$ cat src/rtl/uart_pkg.sv
// Shared UART definitions used by both the receiver and the transmitter.
//   - rx_state_e     : receiver FSM state encoding
//   - CLK_HZ_DEF     : default system clock frequency (Hz)
//   - BIT_RATE_DEF   : default line rate (bit/s)
//   - cycles_per_bit : clock cycles per serial bit (truncating division)
package uart_pkg;

   localparam int unsigned CLK_HZ_DEF   = 50000000;
   localparam int unsigned BIT_RATE_DEF = 9600;

   typedef enum logic [1:0] {
      ST_IDLE  = 2'd0,
      ST_START = 2'd1,
      ST_DATA  = 2'd2,
      ST_STOP  = 2'd3
   } rx_state_e;

   function automatic int unsigned cycles_per_bit(input int unsigned clk_hz,
                                                  input int unsigned bit_rate);
      return clk_hz / bit_rate;
   endfunction

endpackage

$ cat src/rtl/uart_rx_sync.sv
// Input conditioning for the UART receive line.
// Two flops bring the asynchronous pin into the clk domain; a third flop
// remembers the previous synchronized level so a high->low transition can
// be flagged. All three flops reset to the idle (high) level so reset never
// manufactures a false start edge.
//   clk       : system clock
//   reset     : synchronous active-high reset
//   rxd_async : raw serial pin
//   rxd_sync  : synchronized line level
//   fall_edge : high for one cycle when the synchronized line goes 1 -> 0
module uart_rx_sync (
   input  logic clk,
   input  logic reset,
   input  logic rxd_async,
   output logic rxd_sync,
   output logic fall_edge
);

   logic meta_q, meta_d;
   logic sync_q, sync_d;
   logic rxd_q,  rxd_d;

   always_comb begin
      meta_d = rxd_async;
      sync_d = meta_q;
      rxd_d  = sync_q;
   end

   always_ff @(posedge clk) begin
      if (reset) begin
         meta_q <= 1'b1;
         sync_q <= 1'b1;
         rxd_q  <= 1'b1;
      end else begin
         meta_q <= meta_d;
         sync_q <= sync_d;
         rxd_q  <= rxd_d;
      end
   end

   assign rxd_sync  = sync_q;
   assign fall_edge = rxd_q & ~sync_q;

endmodule

$ cat src/rtl/uart_rx.sv
// UART receiver, 8N1 by default, LSB first.
// A start is a falling edge of the synchronized line seen in IDLE while
// enabled. Each bit is sampled at its midpoint; the received byte, a
// framing error or a line break is reported with a one-cycle pulse.
//   clk               : system clock
//   reset             : synchronous active-high reset
//   uart_rx_en        : gates only the IDLE -> START transition
//   uart_rxd          : asynchronous serial line, idles high
//   uart_rx_data      : last good byte, held until the next good frame
//   uart_rx_valid     : pulse, uart_rx_data just updated
//   uart_rx_frame_err : pulse, stop bit sampled low
//   uart_rx_break     : pulse, entire frame (stop included) sampled low
module uart_rx
   import uart_pkg::*;
#(
   parameter int unsigned CLK_HZ       = CLK_HZ_DEF,
   parameter int unsigned BIT_RATE     = BIT_RATE_DEF,
   parameter int unsigned PAYLOAD_BITS = 8
) (
   input  logic                    clk,
   input  logic                    reset,
   input  logic                    uart_rx_en,
   input  logic                    uart_rxd,
   output logic [PAYLOAD_BITS-1:0] uart_rx_data,
   output logic                    uart_rx_valid,
   output logic                    uart_rx_frame_err,
   output logic                    uart_rx_break
);

   localparam int unsigned CYCLES_PER_BIT = cycles_per_bit(CLK_HZ, BIT_RATE);
   localparam int unsigned CNT_W          = $clog2(CYCLES_PER_BIT);

   // The counter reads 0 in the cycle after the start edge, so the start
   // sample lands CYCLES_PER_BIT/2 cycles after the edge and every later
   // sample one full bit period after the previous one.
   localparam logic [CNT_W-1:0] HALF_LAST = CNT_W'(CYCLES_PER_BIT/2 - 1);
   localparam logic [CNT_W-1:0] FULL_LAST = CNT_W'(CYCLES_PER_BIT - 1);
   localparam logic [3:0]       BIT_LAST  = 4'(PAYLOAD_BITS - 1);

   if (CYCLES_PER_BIT < 4) begin : g_bad_rate
      $error("uart_rx: CLK_HZ/BIT_RATE must be at least 4");
   end

   logic rxd_sync;
   logic fall_edge;

   uart_rx_sync u_sync (
      .clk       (clk),
      .reset     (reset),
      .rxd_async (uart_rxd),
      .rxd_sync  (rxd_sync),
      .fall_edge (fall_edge)
   );

   rx_state_e               state_q, state_d;
   logic [CNT_W-1:0]        cnt_q,   cnt_d;
   logic [3:0]              bit_q,   bit_d;
   logic [PAYLOAD_BITS-1:0] shift_q, shift_d;
   logic [PAYLOAD_BITS-1:0] data_q,  data_d;
   logic                    valid_q, valid_d;
   logic                    ferr_q,  ferr_d;
   logic                    brk_q,   brk_d;
   logic                    pulse;

   // A new start is taken only from the cycle after a result pulse.
   assign pulse = valid_q | ferr_q | brk_q;

   always_comb begin
      state_d = state_q;
      cnt_d   = cnt_q + CNT_W'(1);
      bit_d   = bit_q;
      shift_d = shift_q;
      data_d  = data_q;
      valid_d = 1'b0;
      ferr_d  = 1'b0;
      brk_d   = 1'b0;

      case (state_q)
         ST_IDLE: begin
            cnt_d = '0;
            bit_d = '0;
            if (fall_edge && uart_rx_en && !pulse) state_d = ST_START;
         end
         ST_START: begin
            if (cnt_q == HALF_LAST) begin
               cnt_d = '0;
               // Line back high at mid start bit: treat as a glitch.
               state_d = rxd_sync ? ST_IDLE : ST_DATA;
            end
         end
         ST_DATA: begin
            if (cnt_q == FULL_LAST) begin
               cnt_d   = '0;
               shift_d = {rxd_sync, shift_q[PAYLOAD_BITS-1:1]};
               bit_d   = bit_q + 4'd1;
               if (bit_q == BIT_LAST) state_d = ST_STOP;
            end
         end
         ST_STOP: begin
            if (cnt_q == FULL_LAST) begin
               cnt_d   = '0;
               state_d = ST_IDLE;
               if (rxd_sync) begin
                  data_d  = shift_q;
                  valid_d = 1'b1;
               end else if (shift_q == '0) begin
                  brk_d = 1'b1;
               end else begin
                  ferr_d = 1'b1;
               end
            end
         end
         default: state_d = ST_IDLE;
      endcase
   end

   always_ff @(posedge clk) begin
      if (reset) begin
         state_q <= ST_IDLE;
         cnt_q   <= '0;
         bit_q   <= '0;
         shift_q <= '0;
         data_q  <= '0;
         valid_q <= 1'b0;
         ferr_q  <= 1'b0;
         brk_q   <= 1'b0;
      end else begin
         state_q <= state_d;
         cnt_q   <= cnt_d;
         bit_q   <= bit_d;
         shift_q <= shift_d;
         data_q  <= data_d;
         valid_q <= valid_d;
         ferr_q  <= ferr_d;
         brk_q   <= brk_d;
      end
   end

   assign uart_rx_data      = data_q;
   assign uart_rx_valid     = valid_q;
   assign uart_rx_frame_err = ferr_q;
   assign uart_rx_break     = brk_q;

endmodule

$ cat config.mk
export PLATFORM = asap7
export DESIGN_NAME = uart_rx
export DESIGN_NICKNAME = d
export VERILOG_FILES = /design/src/rtl/uart_pkg.sv /design/src/rtl/uart_rx_sync.sv /design/src/rtl/uart_rx.sv
export SDC_FILE = /design/constraint.sdc
export NUM_CORES = 1
export LEC_CHECK = 0
export BUFFER_PORTS_ARGS = -buffer_cell BUFx4_ASAP7_75t_R
export CAP_MARGIN = 20
export CORE_MARGIN = 0.75
export CORE_UTILIZATION = 40
export CORNER = BC
export CTS_CLUSTER_DIAMETER = 15
export DETAILED_ROUTE_END_ITERATION = 12
export GPL_TIMING_DRIVEN = 0
export HOLD_SLACK_MARGIN = 3.0
export PLACE_DENSITY_LB_ADDON = 0.25
export SETUP_SLACK_MARGIN = 10.0
export SLEW_MARGIN = 20
export SYNTH_ARGS = -nofsm -noshare
export SYNTH_HDL_FRONTEND = slang
export SYNTH_SLANG_ARGS = --single-unit
$ cat constraint.sdc
# times in ps, capacitances in fF
create_clock -name clk -period 300 [get_ports clk]
set_clock_uncertainty 15 [all_clocks]
set_input_delay 60 -clock clk [delete_from_list [all_inputs] [get_ports clk]]
set_output_delay 60 -clock clk [all_outputs]
set_load 0.5 [all_outputs]
==> After elaboration in Yosys (flattened, before gate mapping) <==
Cells that the tools add are included.
{ "op_classes": {"muxes": 15, "bitwise": 6, "add_sub_neg": 2, "reduce_logical": 13, "n_eq_ne": 11} }
{ "op_table": {"columns": ["cell", "count"], "rows": [
  ["13-bit one-hot mux with 3 select lines", 1],
  ["13-bit two-way mux", 2],
  ["13-bit by 1-bit adder with 13-bit output, second input constant", 1],
  ["13-bit by 12-bit equality test with 1-bit output, second input constant", 1],
  ["13-bit equality test, second input constant", 1],
  ["2-bit two-way mux", 6],
  ["2-bit inequality test, second input constant", 5],
  ["8-bit logical NOT", 1],
  ["2-bit one-hot mux with 4 select lines", 1],
  ["4-bit one-hot mux with 2 select lines", 1],
  ["5-bit AND reduction", 1],
  ["4-bit by 1-bit adder with 4-bit output, second input constant", 1],
  ["2-bit equality test, second input constant", 2],
  ["4-bit by 3-bit equality test with 1-bit output, second input constant", 1],
  ["4-bit two-way mux", 1],
  ["2-bit AND reduction", 2],
  ["4-bit OR reduction", 1],
  ["1-bit two-way mux", 3],
  ["1-bit NOT", 3],
  ["3-bit AND reduction", 1],
  ["3-bit OR reduction", 1],
  ["2-bit by 1-bit equality test with 1-bit output, second input constant", 1],
  ["1-bit logical AND", 2],
  ["2-bit logical NOT", 1],
  ["other kinds (5)", 6]
]} }
{ "word_totals": {"input_bits": 4, "reg_bits": 41, "output_inout_bits": 11, "elab_cells": 58} }

==> Logic depth before layout (Yosys ltp) <==
Gate-level depths: netlist (run 1).
{ "logic_depth": {"depth_word": 6, "depth_mapped": 7} }

==> By module <==
From an unflattened synthesis (run 1), not the netlist that was laid out.
{ "unflattened": {"cells_unflattened": 207, "hier_area_um2": 26.958} }
{ "by_module_without_submodules": {"columns": ["mod", "cells_per_inst", "instances", "area_each_um2", "seq_area_each_um2"], "rows": [
  ["uart_rx", 198, 1, 25.530, 11.081],
  ["uart_rx_sync", 9, 1, 1.429, 0.875]
]} }

==> Least setup slack after synthesis (run 1) <==
OpenSTA, ideal clock, no wires.
{ "synth_timing": {"path_type": "flip-flop to flip-flop", "from": "reg cnt_q[0]", "to": "reg data_q[5] (netlist: uart_rx_data[5])", "t_required_ps": 269.8, "arrival_time_ps": 211.2, "path_stages_with_launch": 8, "slack_ps": 58.7, "n_path_buf": 2, "path_cell_list": "DFFHQNx1 -> OR3x2 -> OR4x2 -> OR5x1 -> BUFx6f -> BUFx12f -> NAND2x1 -> OA211x2"} }
{ "synth_via": {"elab_chain_cells": 2} }
{ "synth_rtl": {"columns": ["item", "line_no", "source"], "rows": [
  ["start: declaration", "uart_rx.sv:56", "logic [CNT_W-1:0] cnt_q, cnt_d;"],
  ["start signal: assignment", "uart_rx.sv:129", "cnt_q <= cnt_d;"],
  ["13-bit equality test", "uart_rx.sv:100", "if (cnt_q == FULL_LAST) begin"],
  ["3-bit AND reduction (no line)", null, null],
  ["end signal: assignment", "uart_rx.sv:132", "data_q <= data_d;"],
  ["end: declaration", "uart_rx.sv:59", "logic [PAYLOAD_BITS-1:0] data_q, data_d;"]
]} }
Every way passes these cells.
A chain may end at the register's enable or synchronous reset.

==> Final worst setup path (run 1) <==
Ends and elaborated chain as after synthesis.

==> flow_summary.ini, run 1 <==
[timing]
finalSetupViolCount = 0
fin_crit_sh_pct = 84.8
max_freq_ghz = 3.93
tightest_slew_ps = 41.2
hold_violations = 0
rsz0062_at_grt = no
slew_viol_final = 0
max_slew_margin_pct = 87.1
tns_ps = 0
period_minus_slack_ps = 254

[synthesis]
syn_area_per_cell_um2 = 0.130
yosysWarnings = 1
synth-seq-cells = 41
yosysUniqueCellTypes = 28
synthesis.area_um2 = 27.1
syn_nets = 212
ys_seq_area_share_pct = 44.1
synthCells = 208

[clocking]
cts_made_buffers = 5
clkSlewWorstSetupHoldPaths_ps = 30
cts_tree = built
cts_sinks = 41
clockBufferDepth = 2
htreeDepth = 2
clk_latency_ps = 41
post_cts_resized = 0
postCtsSetupRepairBufs = 0
cts_root_buf = BUFx2
hold_buffers = 0

[pwr]
p_leak_nw = 20.3
pwr_density_cell_nw_per_um2 = 11100
irDropWorstVdd_uv = 3440
p_total_mw = 0.343

[worst_hold_path]
hp-start = reset
hold_path_end = bit_q[2]
hp-class = primary input to flop
holdPathStages = 2

[floorplan]
core_area_um2 = 66.5
fp.dieW_um = 9.73
die_h_um = 9.73
top_level_ports = 15
initial_core_util_pct = 40.8
dieArea_um2 = 94.7
rows = 30

[finish]
drive_above_1_share_pct = 33.2
antenna_cells = 0
mostFrequentLayoutCell = DFFHQNx1
nets = 232
areaGrowthSynthToFinish_pct = 14.4
final_cell_mix = DFFHQNx1 (41), INVx1 (34), NAND2x1 (31)

[global_route]
grt_pass1_wl_um = 690
grt_usage_pct = 5.58
gr-total-overflow = 0
grt_pass1_vias = 1598
grt_max_degree = 14

[critical_path]
r2r_start = cnt_q[0]
reg2reg_slack_ps = 46
critPathCaptureType = flop
r2r_cells = 7
start_kind = flop
timing.rr.end = uart_rx_data[5]
critPathKind = flop to flop
cp_max_fo = 10
worst_ep_required_time_ps = 318
cp.arrival_ps = 273

[place]
hpwl_um = 301
portBuffers = 13
place_congestion = 0.517

[drt]
post-route-drc-count = 0
wire_per_inst_um = 1.45
vias_per_cell = 6.16
vias = 1779
ant_nets = 0
drtIter0Drc = 46
wirelength_um = 419
drt_first_pass_iters = 2

[job]
drv_cap = 0

[run_status]
status = finished, final reports clean
-- worst max-delay path: stages, from the launching register on --
cell and delay [ps]:
DFFHQNx1 54, OR3x2 35, OR4x2 40, OR5x1 38
BUFx6f 18, BUFx12f 15, NAND2x1 7, OA211x2 20
-- worst max path at each step --
stage	from	to	slack, ps
finish	cnt_q[0]	uart_rx_data[5]	46
global route	cnt_q[0]	uart_rx_data[6]	40
CTS	cnt_q[0]	uart_rx_data[5]	47
detailed placement	cnt_q[0]	uart_rx_data[6]	47
global placement	cnt_q[0]	uart_rx_data[5]	47
floorplan	cnt_q[0]	uart_rx_data[5]	59
-- synth_stat cells, drive strengths merged --
cell    instances  area (um2)
AOI21           1       0.117
OR5             5       0.583
INV            34        1.49
NAND2          31        2.71
XOR2            1       0.160
BUF            10        1.06
AND4            2       0.204
AO21            3       0.262
AND2            4       0.350
OA21            6       0.612
AOI211          2       0.350
OR2             8       0.729
OA211          20        2.33
AND3           11       0.962
NOR3            2       0.321
NOR2            2       0.175
XNOR2           1       0.160
OA31            1       0.219
AND5            2       0.233
OAI21           4       0.467
OR4             7       0.758
OR3            10       0.889
DFFHQN         41        12.0
-- cell families after synthesis --
logic type             Yosys count  synth area share (%)
XOR/XNOR                         2                  1.18
flip-flops                      41                  44.1
AND/OR/NAND/NOR                 84                  29.2
AO/OA/AOI/OAI                   37                  16.1
buffers and inverters           44                  9.41
-- final cells by class --
| cell class | count | area [um2] |
|---|---|---|
| tap | 60 | 1.75 |
| multi-input combinational | 123 | 12.6 |
| buffer | 10 | 1.06 |
| clock inverter | 1 | 0.102 |
| timing repair buffer | 13 | 1.33 |
| fill | 338 | 35.5 |
| clock buffer | 7 | 0.714 |
| sequential | 41 | 12.0 |
| inverter | 34 | 1.49 |
-- flip-flops by register name (all words and copies together) (netlist names) --
| name | count |
|---|---|
| uart_rx_break | 1 |
| u_sync.rxd_q | 1 |
| u_sync.meta_q | 1 |
| uart_rx_valid | 1 |
| shift_q | 8 |
| state_q | 2 |
| cnt_q | 13 |
| bit_q | 4 |
| uart_rx_data | 8 |
| uart_rx_frame_err | 1 |
| u_sync.rxd_sync | 1 |
-- per-layer routing --
metal / vias to the layer above / routed length (um) / global-route usage [%]
M7: - / 0 / 0
M1: 741 / - / -
M5: 0 / 13 / 2.12
M4: 16 / 20 / 1.73
M3: 67 / 194 / 9.99
M2: 955 / 191 / 13.4
M6: 0 / 0 / 0
-- report_power, final --
part,internal (mW),switching (mW)
clock network,0.0562,0.0727
registers,0.205,0.000515
logic,0.00364,0.00481
-- per-stage QoR --
stage,instance area (um2),std cells,worst slack (ps),util [%],hold slack [ps]
global route,31.0,289,39.8,46.6,16.1
CTS,31.0,289,46.8,46.6,16.2
finish,31.0,289,45.5,46.6,16.3
detailed placement,30.2,281,47.1,45.4,15.8
global placement,30.2,281,46.9,45.4,15.5
floorplan,27.1,208,58.7,-,15.4
(Power assumes the default switching activity.)
==> run 2: changes to the inputs <==
==> constraint.sdc (replaced) <==
# times in ps, capacitances in fF
create_clock -name clk -period 220 [get_ports clk]
set_clock_uncertainty 15 [all_clocks]
set_input_delay 44 -clock clk [delete_from_list [all_inputs] [get_ports clk]]
set_output_delay 44 -clock clk [all_outputs]
set_load 0.5 [all_outputs]
==> flow_summary.ini, run 2 (synthesis results as in run 1) <==
[worst_hold_path]
holdPathStages = 2
hp-class = primary input to flop
hp-start = uart_rxd
hold_path_end = u_sync.meta_q

[drt]
m4WireLength_um = 23
vias = 1944
wire_per_inst_um = 1.47
m3WireLength_um = 220
post-route-drc-count = 0
drt_first_pass_iters = 3
vias_per_cell = 6.08
highest_layer = M5
drtIter0Drc = 32
ant_nets = 0
m2Wirelength_um = 215
wirelength_um = 469

[pwr]
irDropWorstVdd_uv = 4930
p_leak_nw = 26.6
p_total_mw = 0.545
pwr_density_cell_nw_per_um2 = 15700

[timing]
finalSetupViolCount = 17
rsz0062_at_grt = yes
slew_viol_final = 0
whs_ps = 5.52
period_minus_slack_ps = 227
max_freq_ghz = 4.41
max_slew_margin_pct = 87.7
tightest_slew_ps = 39.3
hold_violations = 0
setup_slack_ps = -6.55
fin_crit_sh_pct = 103

[critical_path]
reg2reg_slack_ps = -7
r2r_start = cnt_q[1]
start_kind = flop
cp_max_fo = 5
worst_ep_required_time_ps = 237
cp.arrival_ps = 243
timing.rr.end = bit_q[1]
r2r_cells = 6
critPathCaptureType = flop
critPathKind = flop to flop

[floorplan]
dieArea_um2 = 94.7
rows = 30
fp.dieW_um = 9.73
initial_core_util_pct = 40.8
die_h_um = 9.73
core_area_um2 = 66.5
top_level_ports = 15

[global_route]
grt_max_degree = 14
grt_pass1_wl_um = 778
grt_pass1_vias = 1764
grt_usage_pct = 6.17
gr-total-overflow = 0

[finish]
drive_above_1_share_pct = 42.3
largest_register_ffs = 13
multi_input_area_um2 = 12.7
regMostFlops = cnt_q
regArea_um2 = 12.0
antenna_cells = 0
nets = 263
areaGrowthSynthToFinish_pct = 28.2
final_cell_mix = DFFHQNx1 (39), INVx1 (33), NAND2x1 (31)
mostFrequentLayoutCell = DFFHQNx1
fillers = 342

[clocking]
cts_tree = built
htreeDepth = 2
clk_latency_ps = 41
clockBufferDepth = 2
cts_root_buf = BUFx2
cts_made_buffers = 5
cts_sinks = 41
clkSlewWorstSetupHoldPaths_ps = 29

[job]
drv_cap = 0

[run_status]
violations = setup timing
status = finished with violations

[place]
place_congestion = 0.514
hpwl_um = 299
portBuffers = 13
-- run 2: changes by cell type in the layout (fill, tap and decap cells not counted), sizes merged --
cell and delta:
INV -1, BUF +32
-- run 2: worst max-delay path by stage --
stage,from,endpoint,slack [ps]
floorplan,cnt_q[0],uart_rx_data[5],-15
global placement,cnt_q[0],uart_rx_data[6],-27
detailed placement,cnt_q[0],uart_rx_data[5],-25
CTS,cnt_q[1],uart_rx_data[7],-5
global route,cnt_q[1],bit_q[1],-10
finish,cnt_q[1],bit_q[1],-7
-- run 2: per-stage QoR --
stage          area (um2)  instances  TNS [ps]  setup slack, ps  util [%]
3_3_place_gp         30.4        281      -417            -26.6      45.7
3_5_place_dp         30.4        281      -391            -25.4      45.7
5_1_grt              34.8        320     -97.7            -9.53      52.3
6_report             34.8        320     -48.8            -6.55      52.3
4_1_cts              34.2        315     -46.4            -4.63      51.4
2_1_floorplan        27.3        208      -154            -15.1         -
-- run 2: layout make-up --
class	instances	area share (%)
inverter	34	4.32
sequential	41	34.5
tap	60	5.03
clock buffer	8	3.65
multi-input combinational	123	36.6
buffer	10	3.48
timing repair buffer	44	12.5
-- run 2: where the power goes --
part           total [mW]  internal (mW)  leakage (nW)  switching, mW
clock network       0.251          0.153          1.13         0.0984
logic              0.0129        0.00602          18.7        0.00685
registers           0.280          0.280          6.76       0.000606
total               0.545          0.439          26.6          0.106
-- run 2: worst max-delay path: stages, from the launching register on --
cell and delay, ps:
DFFHQNx1 48, OR3x2 29, OR4x2 33, OR4x2 39, BUFx6f 18, OR4x1 27
OAI21x1 7
-- run 2: per-layer routing --
metal | vias to the layer above | global-route usage [%]
M1 | 803 | -
M3 | 63 | 11.6
M6 | 0 | 0
M4 | 12 | 1.82
M5 | 0 | 1.85
M2 | 1066 | 14.8
M7 | - | 0
-- run 2: timing repair --
action / in CTS / in global routing
setup buffers: 22 / 5
resized for setup: 5 / 5
gates cloned: 3 / 0
hold buffers: 1 / 0
pin swaps: 12 / 8
hold endpoints to repair: 2 / 0
endpoints found under the setup margin: 32 / 35
==> run 3: changes to the inputs <==
--- a/config.mk
+++ b/config.mk
@@ -8,7 +8,7 @@
 export BUFFER_PORTS_ARGS = -buffer_cell BUFx4_ASAP7_75t_R
 export CAP_MARGIN = 20
 export CORE_MARGIN = 0.75
-export CORE_UTILIZATION = 40
+export CORE_UTILIZATION = 50
 export CORNER = BC
 export CTS_CLUSTER_DIAMETER = 15
 export DETAILED_ROUTE_END_ITERATION = 12
@@ -16,6 +16,7 @@
 export HOLD_SLACK_MARGIN = 3.0
 export PLACE_DENSITY_LB_ADDON = 0.25
 export SETUP_SLACK_MARGIN = 10.0
+export SKIP_CTS_REPAIR_TIMING = 1
 export SLEW_MARGIN = 20
 export SYNTH_ARGS = -nofsm -noshare
 export SYNTH_HDL_FRONTEND = slang
==> flow_summary.ini, run 3 (synthesis results as in run 1) <==
[timing]
hold_violations = 0
rsz0062_at_grt = yes
tightest_slew_ps = 40.3
max_freq_ghz = 4.31
slew_viol_final = 0
finalSetupViolCount = 31
setup_slack_ps = -11.9
period_minus_slack_ps = 232
fin_crit_sh_pct = 105
whs_ps = 10.9
max_slew_margin_pct = 87.4

[drt]
wire_per_inst_um = 1.38
ant_nets = 0
vias_per_cell = 6.04
vias = 1848
post-route-drc-count = 0
drtIter0Drc = 28
wirelength_um = 422
drt_first_pass_iters = 4

[finish]
final_cell_mix = DFFHQNx1 (39), INVx1 (34), NAND2x1 (28)
areaGrowthSynthToFinish_pct = 23.5
instances_no_fill = 306
design_area_um2 = 33.5
mostFrequentLayoutCell = DFFHQNx1
drive_above_1_share_pct = 41.7
regMostFlops = cnt_q
antenna_cells = 0
fillers = 290
largest_register_ffs = 13
nets = 255

[floorplan]
initial_core_util_pct = 50.6
top_level_ports = 15
core_area_um2 = 53.5
rows = 27
fp.dieW_um = 8.86
die_h_um = 8.86
dieArea_um2 = 78.5

[critical_path]
critPathKind = flop to flop
cpPeakStageDelay_ps = 52
start_kind = flop
worst_ep_required_time_ps = 237
cp_max_fo = 5
cp.arrival_ps = 249
cpMaxStageDelayCell = DFFHQNx2
critPathTopFamily = simple AND/OR/NAND/NOR gates
critPathCaptureType = flop
path_cells = OR3x2, OR4x2, OR5x1, BUFx6f, BUFx12f, NAND2x2, OA211x2
cp_num_buf_inv = 2

[pwr]
switching_share_pct = 22.8
pwr_density_cell_nw_per_um2 = 13700
power_frac_comb_pct = 2.8
irDropWorstVdd_uv = 3060
p_seq_share_pct = 61.4
p_sw_mw = 0.104
p_clk_share_pct = 35.8
p_int_mw = 0.353
p_leak_nw = 24.5
p_total_mw = 0.457

[place]
place_inst = 275
dpl_cell_area_um2 = 30.2
pre_cts_ws_ps = -26.3
hpwl_um = 279
portBuffers = 13
place_congestion = 0.515

[global_route]
grt_usage_pct = 6.57
grt_max_degree = 14
grt_pass1_wl_um = 655
grt_pass1_vias = 1549
gr-total-overflow = 0

[clocking]
clk_latency_ps = 40
clockBufferDepth = 2
htreeDepth = 2
cts_root_buf = BUFx2
cts_made_buffers = 5
cts_tree = built
cts_sinks = 41
clkSlewWorstSetupHoldPaths_ps = 28

[run_status]
status = finished with violations
violations = setup timing

[job]
drv_cap = 0

[worst_hold_path]
hp-class = primary input to flop
## run 3: worst reg2reg max path: stages, from the launching register on
cell	delay (ps)
DFFHQNx2	52
OR3x2	30
OR4x2	35
OR5x1	34
BUFx6f	18
BUFx12f	14
NAND2x2	8
OA211x2	20
## run 3: power by group through the flow
stage | clock (mW) | combinational [mW] | sequential, mW
finish | 0.164 | 0.0129 | 0.281
global placement | 0 | 0.0114 | 0.292
detailed placement | 0 | 0.0114 | 0.292
global route | 0.173 | 0.0135 | 0.281
floorplan | 0 | 0.00897 | 0.292
CTS | 0.166 | 0.0114 | 0.281
## run 3: layer usage
| layer | wire (um) | global-route usage, % | vias to the layer above | part of all wire [%] |
|---|---|---|---|---|
| M7 | 0 | 0 | - | 0 |
| M6 | 0 | 0 | 0 | 0 |
| M5 | 10 | 2.22 | 0 | 2.4 |
| M4 | 25 | 2.70 | 10 | 5.9 |
| M3 | 201 | 12.1 | 61 | 48 |
| M2 | 184 | 15.1 | 990 | 44 |
| M1 | - | - | 787 | - |
## run 3: cell type report
cell class / instances / area [um2] / area share, %
multi-input combinational: 123 / 13.0 / 38.9
clock buffer: 6 / 0.598 / 1.79
sequential: 41 / 12.0 / 35.8
clock inverter: 2 / 0.146 / 0.436
buffer: 10 / 1.21 / 3.61
tap: 54 / 1.57 / 4.70
inverter: 34 / 1.49 / 4.44
timing repair buffer: 36 / 3.47 / 10.4
## run 3: path summary, 6_finish.rpt
path	start	to	slack [ps]	cells past startpoint
worst min register to register	u_sync.meta_q	u_sync.rxd_sync	17	1
worst max-delay path	cnt_q[0]	uart_rx_data[6]	-12	7
worst max register to register	cnt_q[0]	uart_rx_data[6]	-12	7
worst min-delay path	reset	bit_q[2]	11	3
## run 3: per-stage QoR
stage	TNS, ps	utilization (%)
after floorplan	-154	-
after global placement	-394	56.4
after detailed placement	-386	56.4
after CTS	-348	57.8
after global routing	-323	62.5
final	-191	62.5
